## src/rtl/oport_arb.sv

```systemverilog
//------------------------------------------------------------------------------
// Module   : oport_arb
// Purpose  : Per-output-port switch allocator. Round-robin arbitration among
//            requesting input ports; wormhole locking until the tail flit.
// Options  : OARB_BYPASS_EN - zero-bubble handoff to the next requester on a
//            tail release (default build inserts one IDLE cycle).
// Revision : 1.0 - initial release
//------------------------------------------------------------------------------
`default_nettype none

module oport_arb #(
  parameter int NREQ = 5,
  parameter int IDXW = 3,
  parameter int CNTW = 8
) (
  input  logic            clk,
  input  logic            rst_,
  input  logic [NREQ-1:0] req,
  input  logic            fire,
  input  logic            tail,
  output logic [NREQ-1:0] grt,
  output logic            lock,
  output logic [IDXW-1:0] owner,
  output logic [CNTW-1:0] flit_cnt,
  output logic            err
);

  localparam logic            c_IDLE = 1'b0;
  localparam logic            c_LOCK = 1'b1;
  localparam logic [IDXW-1:0] c_LAST = IDXW'(NREQ - 1);

  logic            r_state;
  logic [IDXW-1:0] r_owner;
  logic [IDXW-1:0] r_ptr;
  logic [CNTW-1:0] r_cnt;
  logic            r_err;

  logic            w_state_nxt;
  logic [IDXW-1:0] w_owner_nxt;
  logic [IDXW-1:0] w_ptr_nxt;
  logic [CNTW-1:0] w_cnt_nxt;
  logic            w_err_nxt;

  logic [NREQ-1:0] w_own_oh;
  logic [IDXW-1:0] w_ptr_rel;
  logic [CNTW-1:0] w_cnt_inc;
  logic [IDXW-1:0] w_pick_idle;
`ifdef OARB_BYPASS_EN
  logic [NREQ-1:0] w_others;
  logic [IDXW-1:0] w_pick_byp;
`endif

  // Round-robin pick: the set bit with the smallest circular distance from
  // i_start wins, so the scan order is i_start, i_start+1, ... wrapping.
  function automatic logic [IDXW-1:0] f_pick(input logic [NREQ-1:0] i_r,
                                             input logic [IDXW-1:0] i_start);
    logic [IDXW:0]   v_d;
    logic [IDXW:0]   v_best;
    logic [IDXW-1:0] v_sel;
    v_best = '1;
    v_sel  = '0;
    for (int j = 0; j < NREQ; j++) begin
      if (i_r[j]) begin
        if (IDXW'(j) >= i_start)
          v_d = {1'b0, IDXW'(j) - i_start};
        else
          v_d = {1'b0, IDXW'(j)} + (IDXW+1)'(NREQ) - {1'b0, i_start};
        if (v_d < v_best) begin
          v_best = v_d;
          v_sel  = IDXW'(j);
        end
      end
    end
    return v_sel;
  endfunction

  assign w_own_oh    = NREQ'(1) << r_owner;
  assign w_ptr_rel   = (r_owner == c_LAST) ? '0 : r_owner + 1'b1;
  assign w_cnt_inc   = (r_cnt == '1) ? r_cnt : r_cnt + 1'b1;
  assign w_pick_idle = f_pick(req, r_ptr);
`ifdef OARB_BYPASS_EN
  // The ex-owner is masked so it is never re-granted through the bypass path.
  assign w_others    = req & ~w_own_oh;
  assign w_pick_byp  = f_pick(w_others, w_ptr_rel);
`endif

  // State register: all allocator state, asynchronously cleared.
  always_ff @(posedge clk or posedge rst_) begin
    if (rst_) begin
      r_state <= c_IDLE;
      r_owner <= '0;
      r_ptr   <= '0;
      r_cnt   <= '0;
      r_err   <= 1'b0;
    end else begin
      r_state <= w_state_nxt;
      r_owner <= w_owner_nxt;
      r_ptr   <= w_ptr_nxt;
      r_cnt   <= w_cnt_nxt;
      r_err   <= w_err_nxt;
    end
  end

  // Next-state logic: grant, flit counting, release and abort handling.
  always_comb begin
    w_state_nxt = r_state;
    w_owner_nxt = r_owner;
    w_ptr_nxt   = r_ptr;
    w_cnt_nxt   = r_cnt;
    w_err_nxt   = r_err;
    case (r_state)
      c_IDLE: begin
        if (fire)
          w_err_nxt = 1'b1;
        if (|req) begin
          w_state_nxt = c_LOCK;
          w_owner_nxt = w_pick_idle;
          w_cnt_nxt   = '0;
        end
      end
      c_LOCK: begin
        if (fire) begin
          w_cnt_nxt = w_cnt_inc;
          if (tail) begin
            w_state_nxt = c_IDLE;
            w_ptr_nxt   = w_ptr_rel;
`ifdef OARB_BYPASS_EN
            if (|w_others) begin
              w_state_nxt = c_LOCK;
              w_owner_nxt = w_pick_byp;
              w_cnt_nxt   = '0;
            end
`endif
          end
        end else if (~|(req & w_own_oh)) begin
          // Owner withdrew mid-packet without a tail: abort and flag it.
          w_state_nxt = c_IDLE;
          w_ptr_nxt   = w_ptr_rel;
          w_err_nxt   = 1'b1;
        end
      end
      default: w_state_nxt = c_IDLE;
    endcase
  end

  // Outputs: grant derived from state so an async reset drops it at once.
  always_comb begin
    lock     = (r_state == c_LOCK);
    grt      = lock ? w_own_oh : '0;
    owner    = r_owner;
    flit_cnt = r_cnt;
    err      = r_err;
  end

endmodule

`default_nettype wire
```

## config.mk

```make
export PLATFORM = asap7
export DESIGN_NAME = oport_arb
export DESIGN_NICKNAME = d
export VERILOG_FILES = /design/src/rtl/oport_arb.sv
export SDC_FILE = /design/constraint.sdc
export NUM_CORES = 1
export LEC_CHECK = 0
export BUFFER_PORTS_ARGS = -buffer_cell BUFx2_ASAP7_75t_R
export CORE_MARGIN = 1
export CORE_UTILIZATION = 51
export CORNER = BC
export DETAILED_ROUTE_END_ITERATION = 8
export PLACE_DENSITY = 0.85
export SLEW_MARGIN = 10
export SYNTH_ARGS = -nofsm -noshare
export SYNTH_HDL_FRONTEND = slang
export SYNTH_SLANG_ARGS = --single-unit
```

## constraint.sdc

```tcl
# times in ps, capacitances in fF
create_clock -name clk -period 410 [get_ports clk]
set_input_delay 82 -clock clk [delete_from_list [all_inputs] [get_ports clk]]
set_output_delay 82 -clock clk [all_outputs]
set_load 2 [all_outputs]
```

==> results.cfg, run 1 <==
[timing]
slew_headroom = 0.683
timing.fmax_mhz = 3400
tns_ps = 0
setup_viol = 0
hold_violations = 0
finalCriticalPeriod_ps = 294
period_share = 0.718
tightest_slew_ps = 102
rsz0062_at_grt = no
maxSlewViolCount = 0
fin_skew_ps = 2.90

[clock_tree]
numCtsBuffers = 3
post-cts-setup-buffers = 0
insertion_delay_ps = 33
cts.clk_slew.worst_paths_ps = 22
htree_levels = 1
cts_hold_buf = 0
clock-sinks = 16
root_buffer = BUFx2
tritoncts = built
cts.path.max_buffers = 2
post_cts_resized = 0

[floorplanning]
die_h_um = 8.75
start_util = 0.536
row_count = 24
die_x_um = 8.75
die-area_um2 = 76.6
pin_count = 27
core_um2 = 43.4

[critical_path]
reg2reg_to = owner[1]
critPathLaunch = r_ptr[1]
start_kind = flop
crit_chain = INVx1 > OA211x2 > AO221x1 > AO221x1 > OA211x2 > AOI211x1 > OA21x2
end_kind = flop
r2r_cells = 7
crit_type = flop to flop
crit_arrival_ps = 314
slowest_stage = DFFASRHQNx1
r2r-start = r_ptr[1]
slowest_delay_ps = 75
worstPathRequired_ps = 430
r2r_slack_ps = 116
critPathMaxFanout = 13

[routing]
wl_per_cell_um = 1.62
antenna_left = 0
m3WireLength_um = 214
dr.pass1.iters = 3
m2_length_um = 151
drcViolationCount = 0
wl_m4_um = 51
drtIter0Drc = 36
vias = 1816
wirelength_um = 430
avgViaCountPerCell = 6.83

[yosys]
synth_ff_type = DFFASRHQNx1
synthesis.instances = 187
syn_area_um2 = 23.3
ys_seq_elements = 16
seq_area_frac_synth = 0.261
ys_async_sr_fraction = 1.00
synth_cell_types = 47
yosysWarnings = 1
syn_area_per_cell_um2 = 0.124

[global_route]
grt_pass1_wl_um = 716
first_global_vias = 1678
gr-total-overflow = 0
grt_start_max_net_pins = 18
grt_usage = 0.0702

[hold_path]
hp-start = flit_cnt[7]
whs_endpoint = flit_cnt[7]
holdPathStages = 1
hold_class = flop to flop

[run]
cap_violations = 0

[pwr]
leakage_nw = 13.9
peakVddDrop_mv = 2.96
power.density_mw_per_mm2 = 18500
power.total_mw = 0.479

[cells_and_area]
area_growth_pct = 11.2
multiInputGateArea_um2 = 14.1
fillCellCount = 235
seq_area_um2 = 6.07
diodes = 0
layout-drive-gt1-share = 0.372
nets = 228

[place]
gp_congestion = 0.516
port_buffers = 26
dpl.hpwl_um = 328

[outcome]
outcome = finished clean
-- final cells by class --
cell class	instances	share of cell area
multi-input combinational	132	0.546
clock buffer	4	0.0152
inverter	24	0.0496
sequential	16	0.234
tie	16	0.0271
timing repair buffer	26	0.0733
tap	48	0.0541
-- Yosys cell counts (2+ instances only) --
library cell	number	area, um^2
AND2x2	6	0.525
AND3x1	12	1.05
AND4x1	3	0.306
AO21x1	17	1.49
AO221x1	2	0.292
AOI211x1	2	0.350
AOI21x1	6	0.700
BUFx2	3	0.219
BUFx3	3	0.262
BUFx6f	3	0.437
BUFx8	2	0.350
DFFASRHQNx1	16	6.07
INVx1	19	0.831
INVx2	2	0.117
NAND2x1	11	0.962
NOR2x1	5	0.437
OA211x2	8	0.933
OA21x2	10	1.02
OAI21x1	6	0.700
OAI22x1	2	0.292
OR2x2	8	0.700
OR3x1	9	0.787
OR4x1	4	0.408
XNOR2x2	4	0.642
XOR2x2	2	0.321
-- routing by layer --
metal / GRT usage / up-vias / part of all wire
M3: 0.145 / 133 / 0.50
M7: 0 / - / 0
M2: 0.149 / 971 / 0.35
M6: 0 / 0 / 0
M5: 0.0196 / 0 / 0.030
M1: - / 696 / -
M4: 0.0263 / 16 / 0.12
-- worst max-delay path by stage --
| stage | end | depth (start not counted) |
|---|---|---|
| 5_1_grt | owner[0] | 7 |
| 3_5_place_dp | owner[1] | 8 |
| 2_1_floorplan | owner[0] | 8 |
| 3_3_place_gp | owner[0] | 8 |
| 6_report | owner[1] | 7 |
| 4_1_cts | owner[0] | 7 |
-- stage by stage --
stage	util	instances	setup WS, ps	instance area [um^2]	hold slack, ps
floorplan	-	202	161	23.9	40.5
global placement	0.587	262	119	25.5	42.5
detailed placement	0.587	262	117	25.5	43.0
CTS	0.596	266	119	25.9	43.1
global route	0.596	266	108	25.9	45.0
finish	0.596	266	116	25.9	42.7
-- registers in the layout, summed over array words and instances, names as in the netlist --
register	flops
err	1
flit_cnt	8
lock	1
owner	3
r_ptr	3
-- layout by cell type (no fill, tap or decap), types with 2 or more instances in the layout --
cell,count
OA211x2,8
OR4x1,4
INVx1,19
AO221x1,2
AND3x1,12
AOI211x1,2
TIEHIx1,16
BUFx2,29
AOI21x1,6
DFFASRHQNx1,16
INVx2,2
NOR2x1,5
AND2x2,6
OA21x2,10
OAI21x1,6
XNOR2x2,4
XOR2x2,2
OAI22x1,2
AND4x1,3
AO21x1,17
OR2x2,8
NAND2x1,11
OR3x1,9
-- worst max-delay path: cells and delay by family (launching register included) --
| kind | cells | cell delay (ps) |
|---|---|---|
| DFF | 1 | 75 |
| buffers and inverters | 1 | 44 |
| AOI/OAI and AO/OA | 6 | 160 |
-- where the power goes --
group,switching (mW),leakage [nW],internal (mW)
combinational,0.141,11.8,0.166
sequential,0.0583,1.76,0.0733
clock,0.0196,0.283,0.0209
-- kinds of logic after synthesis --
group                    synth area share
other                             0.00188
flip-flops                          0.261
AND/OR/NAND/NOR                     0.273
buffers and inverters               0.130
AO/OA/AOI/OAI                       0.288
XOR/XNOR                           0.0414
adder cells (fa/ha/maj)           0.00564
No activity file was read; power rests on OpenSTA's default activity.
==> run 2, diff against run 1 <==
Clock period 410 ps to 310 ps, I/O delays scaled along.
==> run 2 against run 1 <==
Net effect: largest power group unchanged; critical path type unchanged; global-route usage rose by 0.61 points; die area unchanged; highest routed layer unchanged; utilization rose by 0.60 points; worst hold slack gained 1.3 ps; sequential power is 19% higher.
==> results.cfg, run 2 (same netlist as run 1, synthesis figures left out) <==
[outcome]
outcome = finished clean

[cells_and_area]
fillCellCount = 227
area_growth_pct = 12.3
final_common_cell = BUFx2
layout-drive-gt1-share = 0.380
largest_reg_flops = 8
diodes = 0
final_cell_mix = BUFx2, INVx1, AO21x1
nets = 231

[global_route]
grt_pass1_wl_um = 767
first_global_vias = 1713
grt_start_max_net_pins = 18
grt_usage = 0.0763
gr-total-overflow = 0

[place]
gp_congestion = 0.519
port_buffers = 26
pre_cts_slack_ps = 35.1
dpl.hpwl_um = 347

[timing]
timing.fmax_mhz = 4050
fin_skew_ps = 2.51
rsz0062_at_grt = no
tns_ps = 0
slew_headroom = 0.678
fin_ws_ps = 62.8
setup_viol = 0
hold_violations = 0
finalCriticalPeriod_ps = 247
period_share = 0.797
maxSlewViolCount = 0
tightest_slew_ps = 103

[pwr]
peakVddDrop_mv = 4.30
power.share.sequential = 0.244
swShare = 0.455
power.density_mw_per_mm2 = 24600
comb_power_share = 0.673
clockPowerShare = 0.083
internal_power_mw = 0.350
leakage_nw = 14.1
switching_power_mw = 0.292

[critical_path]
crit_chain = INVx1 > OA211x2 > AO221x1 > AO221x1 > OA211x2 > AOI211x1 > OA21x2
worstPathRequired_ps = 330
start_kind = flop
crit_arrival_ps = 267
crit_type = flop to flop
end_kind = flop
slowest_stage = DFFASRHQNx1
slowest_delay_ps = 46
critPathMaxFanout = 11

[clock_tree]
insertion_delay_ps = 33
post-cts-setup-buffers = 0
cts_hold_buf = 0
post_cts_resized = 0
numCtsBuffers = 3
tritoncts = built
cts.clk_slew.worst_paths_ps = 22
clock-sinks = 16
htree_levels = 1
cts.path.max_buffers = 2
root_buffer = BUFx2

[hold_path]
hold_class = flop to flop

[floorplanning]
die_x_um = 8.75
die-area_um2 = 76.6
start_util = 0.536
row_count = 24
core_um2 = 43.4
pin_count = 27
die_h_um = 8.75

[routing]
drtIter0Drc = 51
drcViolationCount = 0
wl_per_cell_um = 1.68
dr.pass1.iters = 2
antenna_left = 0
wirelength_um = 453
avgViaCountPerCell = 6.63
m3WireLength_um = 239
vias = 1783
m2_length_um = 156
wl_m4_um = 43

[run]
cap_violations = 0
## run 2: changes by cell type in the layout (fill, tap and decap cells not counted), sizes merged
cell	before	now
BUF	30	33
## run 2: final timing paths
kind	startpoint	end	slack [ps]	cells past startpoint
max in group asynchronous	rst_	flit_cnt[1]	242	2
setup reg to reg	r_ptr[1]	owner[1]	63	7
setup / recovery	r_ptr[1]	owner[1]	63	7
hold / removal	flit_cnt[7]	flit_cnt[7]	44	1
min in group asynchronous	rst_	err	48	2
hold reg to reg	flit_cnt[7]	flit_cnt[7]	44	1
## run 2: critical path, delay by kind of cell (launching register included)
family                 cells  cell delay (ps)
AO/OA/AOI/OAI              6              157
buffers and inverters      1               29
flip-flops                 1               46
## run 2: metrics by stage
| step | util | instances | cell area [um^2] | hold slack [ps] | power [mW] |
|---|---|---|---|---|---|
| 6_report | 0.602 | 269 | 26.1 | 44.0 | 0.642 |
| 5_1_grt | 0.602 | 269 | 26.1 | 44.8 | 0.667 |
| 4_1_cts | 0.602 | 269 | 26.1 | 43.3 | 0.642 |
| 3_5_place_dp | 0.593 | 265 | 25.7 | 43.1 | 0.590 |
| 3_3_place_gp | 0.593 | 265 | 25.7 | 42.5 | 0.586 |
| 2_1_floorplan | - | 202 | 23.9 | 40.5 | 0.557 |
## run 2: metal layers
metal / track usage / part of all wire / vias to the layer above
M2: 0.172 / 0.34 / 958
M7: 0 / 0 / -
M4: 0.0247 / 0.095 / 16
M5: 0.0191 / 0.031 / 0
M6: 0 / 0 / 0
M3: 0.154 / 0.53 / 107
M1: - / - / 702
## run 2: layout make-up
cell class / count / area, um^2 / area share
Inverter: 24 / 1.28 / 0.0491
Clock buffer: 4 / 0.394 / 0.0151
Tap cell: 48 / 1.40 / 0.0536
Multi-Input combinational cell: 132 / 14.1 / 0.541
Tie cell: 16 / 0.700 / 0.0268
Sequential cell: 16 / 6.07 / 0.232
Timing Repair Buffer: 29 / 2.16 / 0.0826
## run 2: power by group through the flow
stage               Combinational [mW]  Clock, mW  Sequential, mW
floorplan                        0.439          0           0.118
global placement                 0.428          0           0.158
detailed placement               0.431          0           0.158
CTS                              0.432     0.0534           0.157
global route                     0.451     0.0560           0.160
finish                           0.432     0.0534           0.157
==> run 3, diff against run 2 <==
Clock period 310 ps to 240 ps, I/O delays scaled along.
==> run 3 against run 2 <==
Net effect: utilization increased by 2.8 points; worst hold slack worse by 11 ps; maximum frequency grew 6.0%; register-to-register slack worse by 56 ps; critical path depth did not move; first-iteration DRC count up 41%; wire length fell by 4.2%; non-clock buffer count up 13; critical endpoint is now owner[0]; largest cell class unchanged; design area rose by 4.6%; clock skew hardly changed; total power is 34% higher.
==> results.cfg, run 3 (same netlist as run 1, synthesis figures left out) <==
[cells_and_area]
layout-drive-gt1-share = 0.415
fin_util = 0.630
final_common_cell = BUFx2
area_growth_pct = 17.4
stdcell_area_um2 = 27.3
largest_reg_flops = 8
fillCellCount = 232
diodes = 0
final_cell_mix = BUFx2, INVx1, AO21x1
nets = 244

[clock_tree]
insertion_delay_ps = 33
cts_hold_buf = 0
htree_levels = 1
post-cts-setup-buffers = 0
cts.path.max_buffers = 2
numCtsBuffers = 3
cts.clk_slew.worst_paths_ps = 21
tritoncts = built
post_cts_resized = 0
root_buffer = BUFx2
clock-sinks = 16

[critical_path]
r2r_slack_ps = 7
worstPathRequired_ps = 260
slowest_delay_ps = 67
cp_top_family = compound AO/OA/AOI/OAI gates
critPathMaxFanout = 9
crit_top_cell = AO221x1
slowest_stage = DFFASRHQNx1
crit_chain = INVx2 > NAND2x1 > AO221x1 > AO221x1 > OA211x2 > AOI211x1 > OA21x2
end_kind = flop
start_kind = flop
crit_arrival_ps = 253
crit_buf_inv = 1
crit_type = flop to flop

[routing]
vias = 1816
wl_m4_um = 43
m2_length_um = 161
drcViolationCount = 0
wirelength_um = 434
wl_per_cell_um = 1.54
drtIter0Drc = 72
antenna_left = 0
m3WireLength_um = 214
avgViaCountPerCell = 6.44
dr.pass1.iters = 2

[place]
port_buffers = 26
dpl_cell_area_um2 = 26.9
gp_congestion = 0.506
dpl.hpwl_um = 345

[pwr]
power.density_mw_per_mm2 = 31600
peakVddDrop_mv = 5.86
leakage_nw = 15.2

[timing]
setup_viol = 0
rsz0062_at_grt = no
tns_ps = 0
hold_violations = 0
fin_skew_ps = 2.55
maxSlewViolCount = 0
slew_headroom = 0.678
period_share = 0.972
finalCriticalPeriod_ps = 233
tightest_slew_ps = 103
timing.fmax_mhz = 4290

[run]
cap_violations = 0

[global_route]
grt_start_max_net_pins = 18
grt_usage = 0.0739
grt_pass1_wl_um = 749
first_global_vias = 1736
gr-total-overflow = 0

[floorplanning]
start_util = 0.536
die_h_um = 8.75
row_count = 24
core_um2 = 43.4
die-area_um2 = 76.6
die_x_um = 8.75
pin_count = 27

[hold_path]
hold_class = input pin to asynchronous set/reset pin

[outcome]
outcome = finished clean
-- run 3: cell count changes in the layout (fill, tap and decap cells not counted), sizes merged --
cell	change
BUF	+13
-- run 3: where the power goes --
part	total, mW	switching, mW	leakage (nW)	internal (mW)
registers	0.173	0.0477	1.76	0.125
clock network	0.0679	0.0323	0.283	0.0356
logic	0.622	0.301	13.2	0.320
-- run 3: worst paths after layout --
check                            start           to  cells past startpoint
min reg2reg                flit_cnt[7]  flit_cnt[7]                      1
max reg2reg                   r_ptr[2]     owner[0]                      7
max in group asynchronous         rst_  flit_cnt[4]                      2
min                               rst_     r_ptr[2]                      2
max                           r_ptr[2]     owner[0]                      7
min in group clk                req[4]     owner[2]                      3
-- run 3: per-stage QoR --
step	hold WS, ps	std cells	total power, mW	worst slack (ps)
after detailed placement	43.1	278	0.796	5.44
after CTS	34.7	282	0.864	7.75
after global routing	34.3	282	0.894	1.46
final	33.4	282	0.862	6.74
after global placement	42.4	278	0.792	7.02
after floorplan	40.5	202	0.720	19.5
-- run 3: worst register-to-register path, stage delays in order (launching register included) --
cell and delay [ps]:
DFFASRHQNx1 67, INVx2 29, NAND2x1 9, AO221x1 25, AO221x1 24, OA211x2 28, AOI211x1 18, OA21x2 21
-- run 3: per-layer routing --
layer	track usage	share of wire
M6	0	0
M3	0.150	0.49
M4	0.0236	0.099
M5	0.0224	0.035
M2	0.163	0.37
M7	0	0
-- run 3: cell type report --
class | instances | area (um^2) | area share
tie cells | 16 | 0.700 | 0.0256
flip-flops and latches | 16 | 6.07 | 0.222
inverters | 24 | 1.28 | 0.0470
multi-input cells | 132 | 14.1 | 0.517
repair buffers | 42 | 3.35 | 0.123
well taps | 48 | 1.40 | 0.0512
clock buffers | 4 | 0.394 | 0.0144
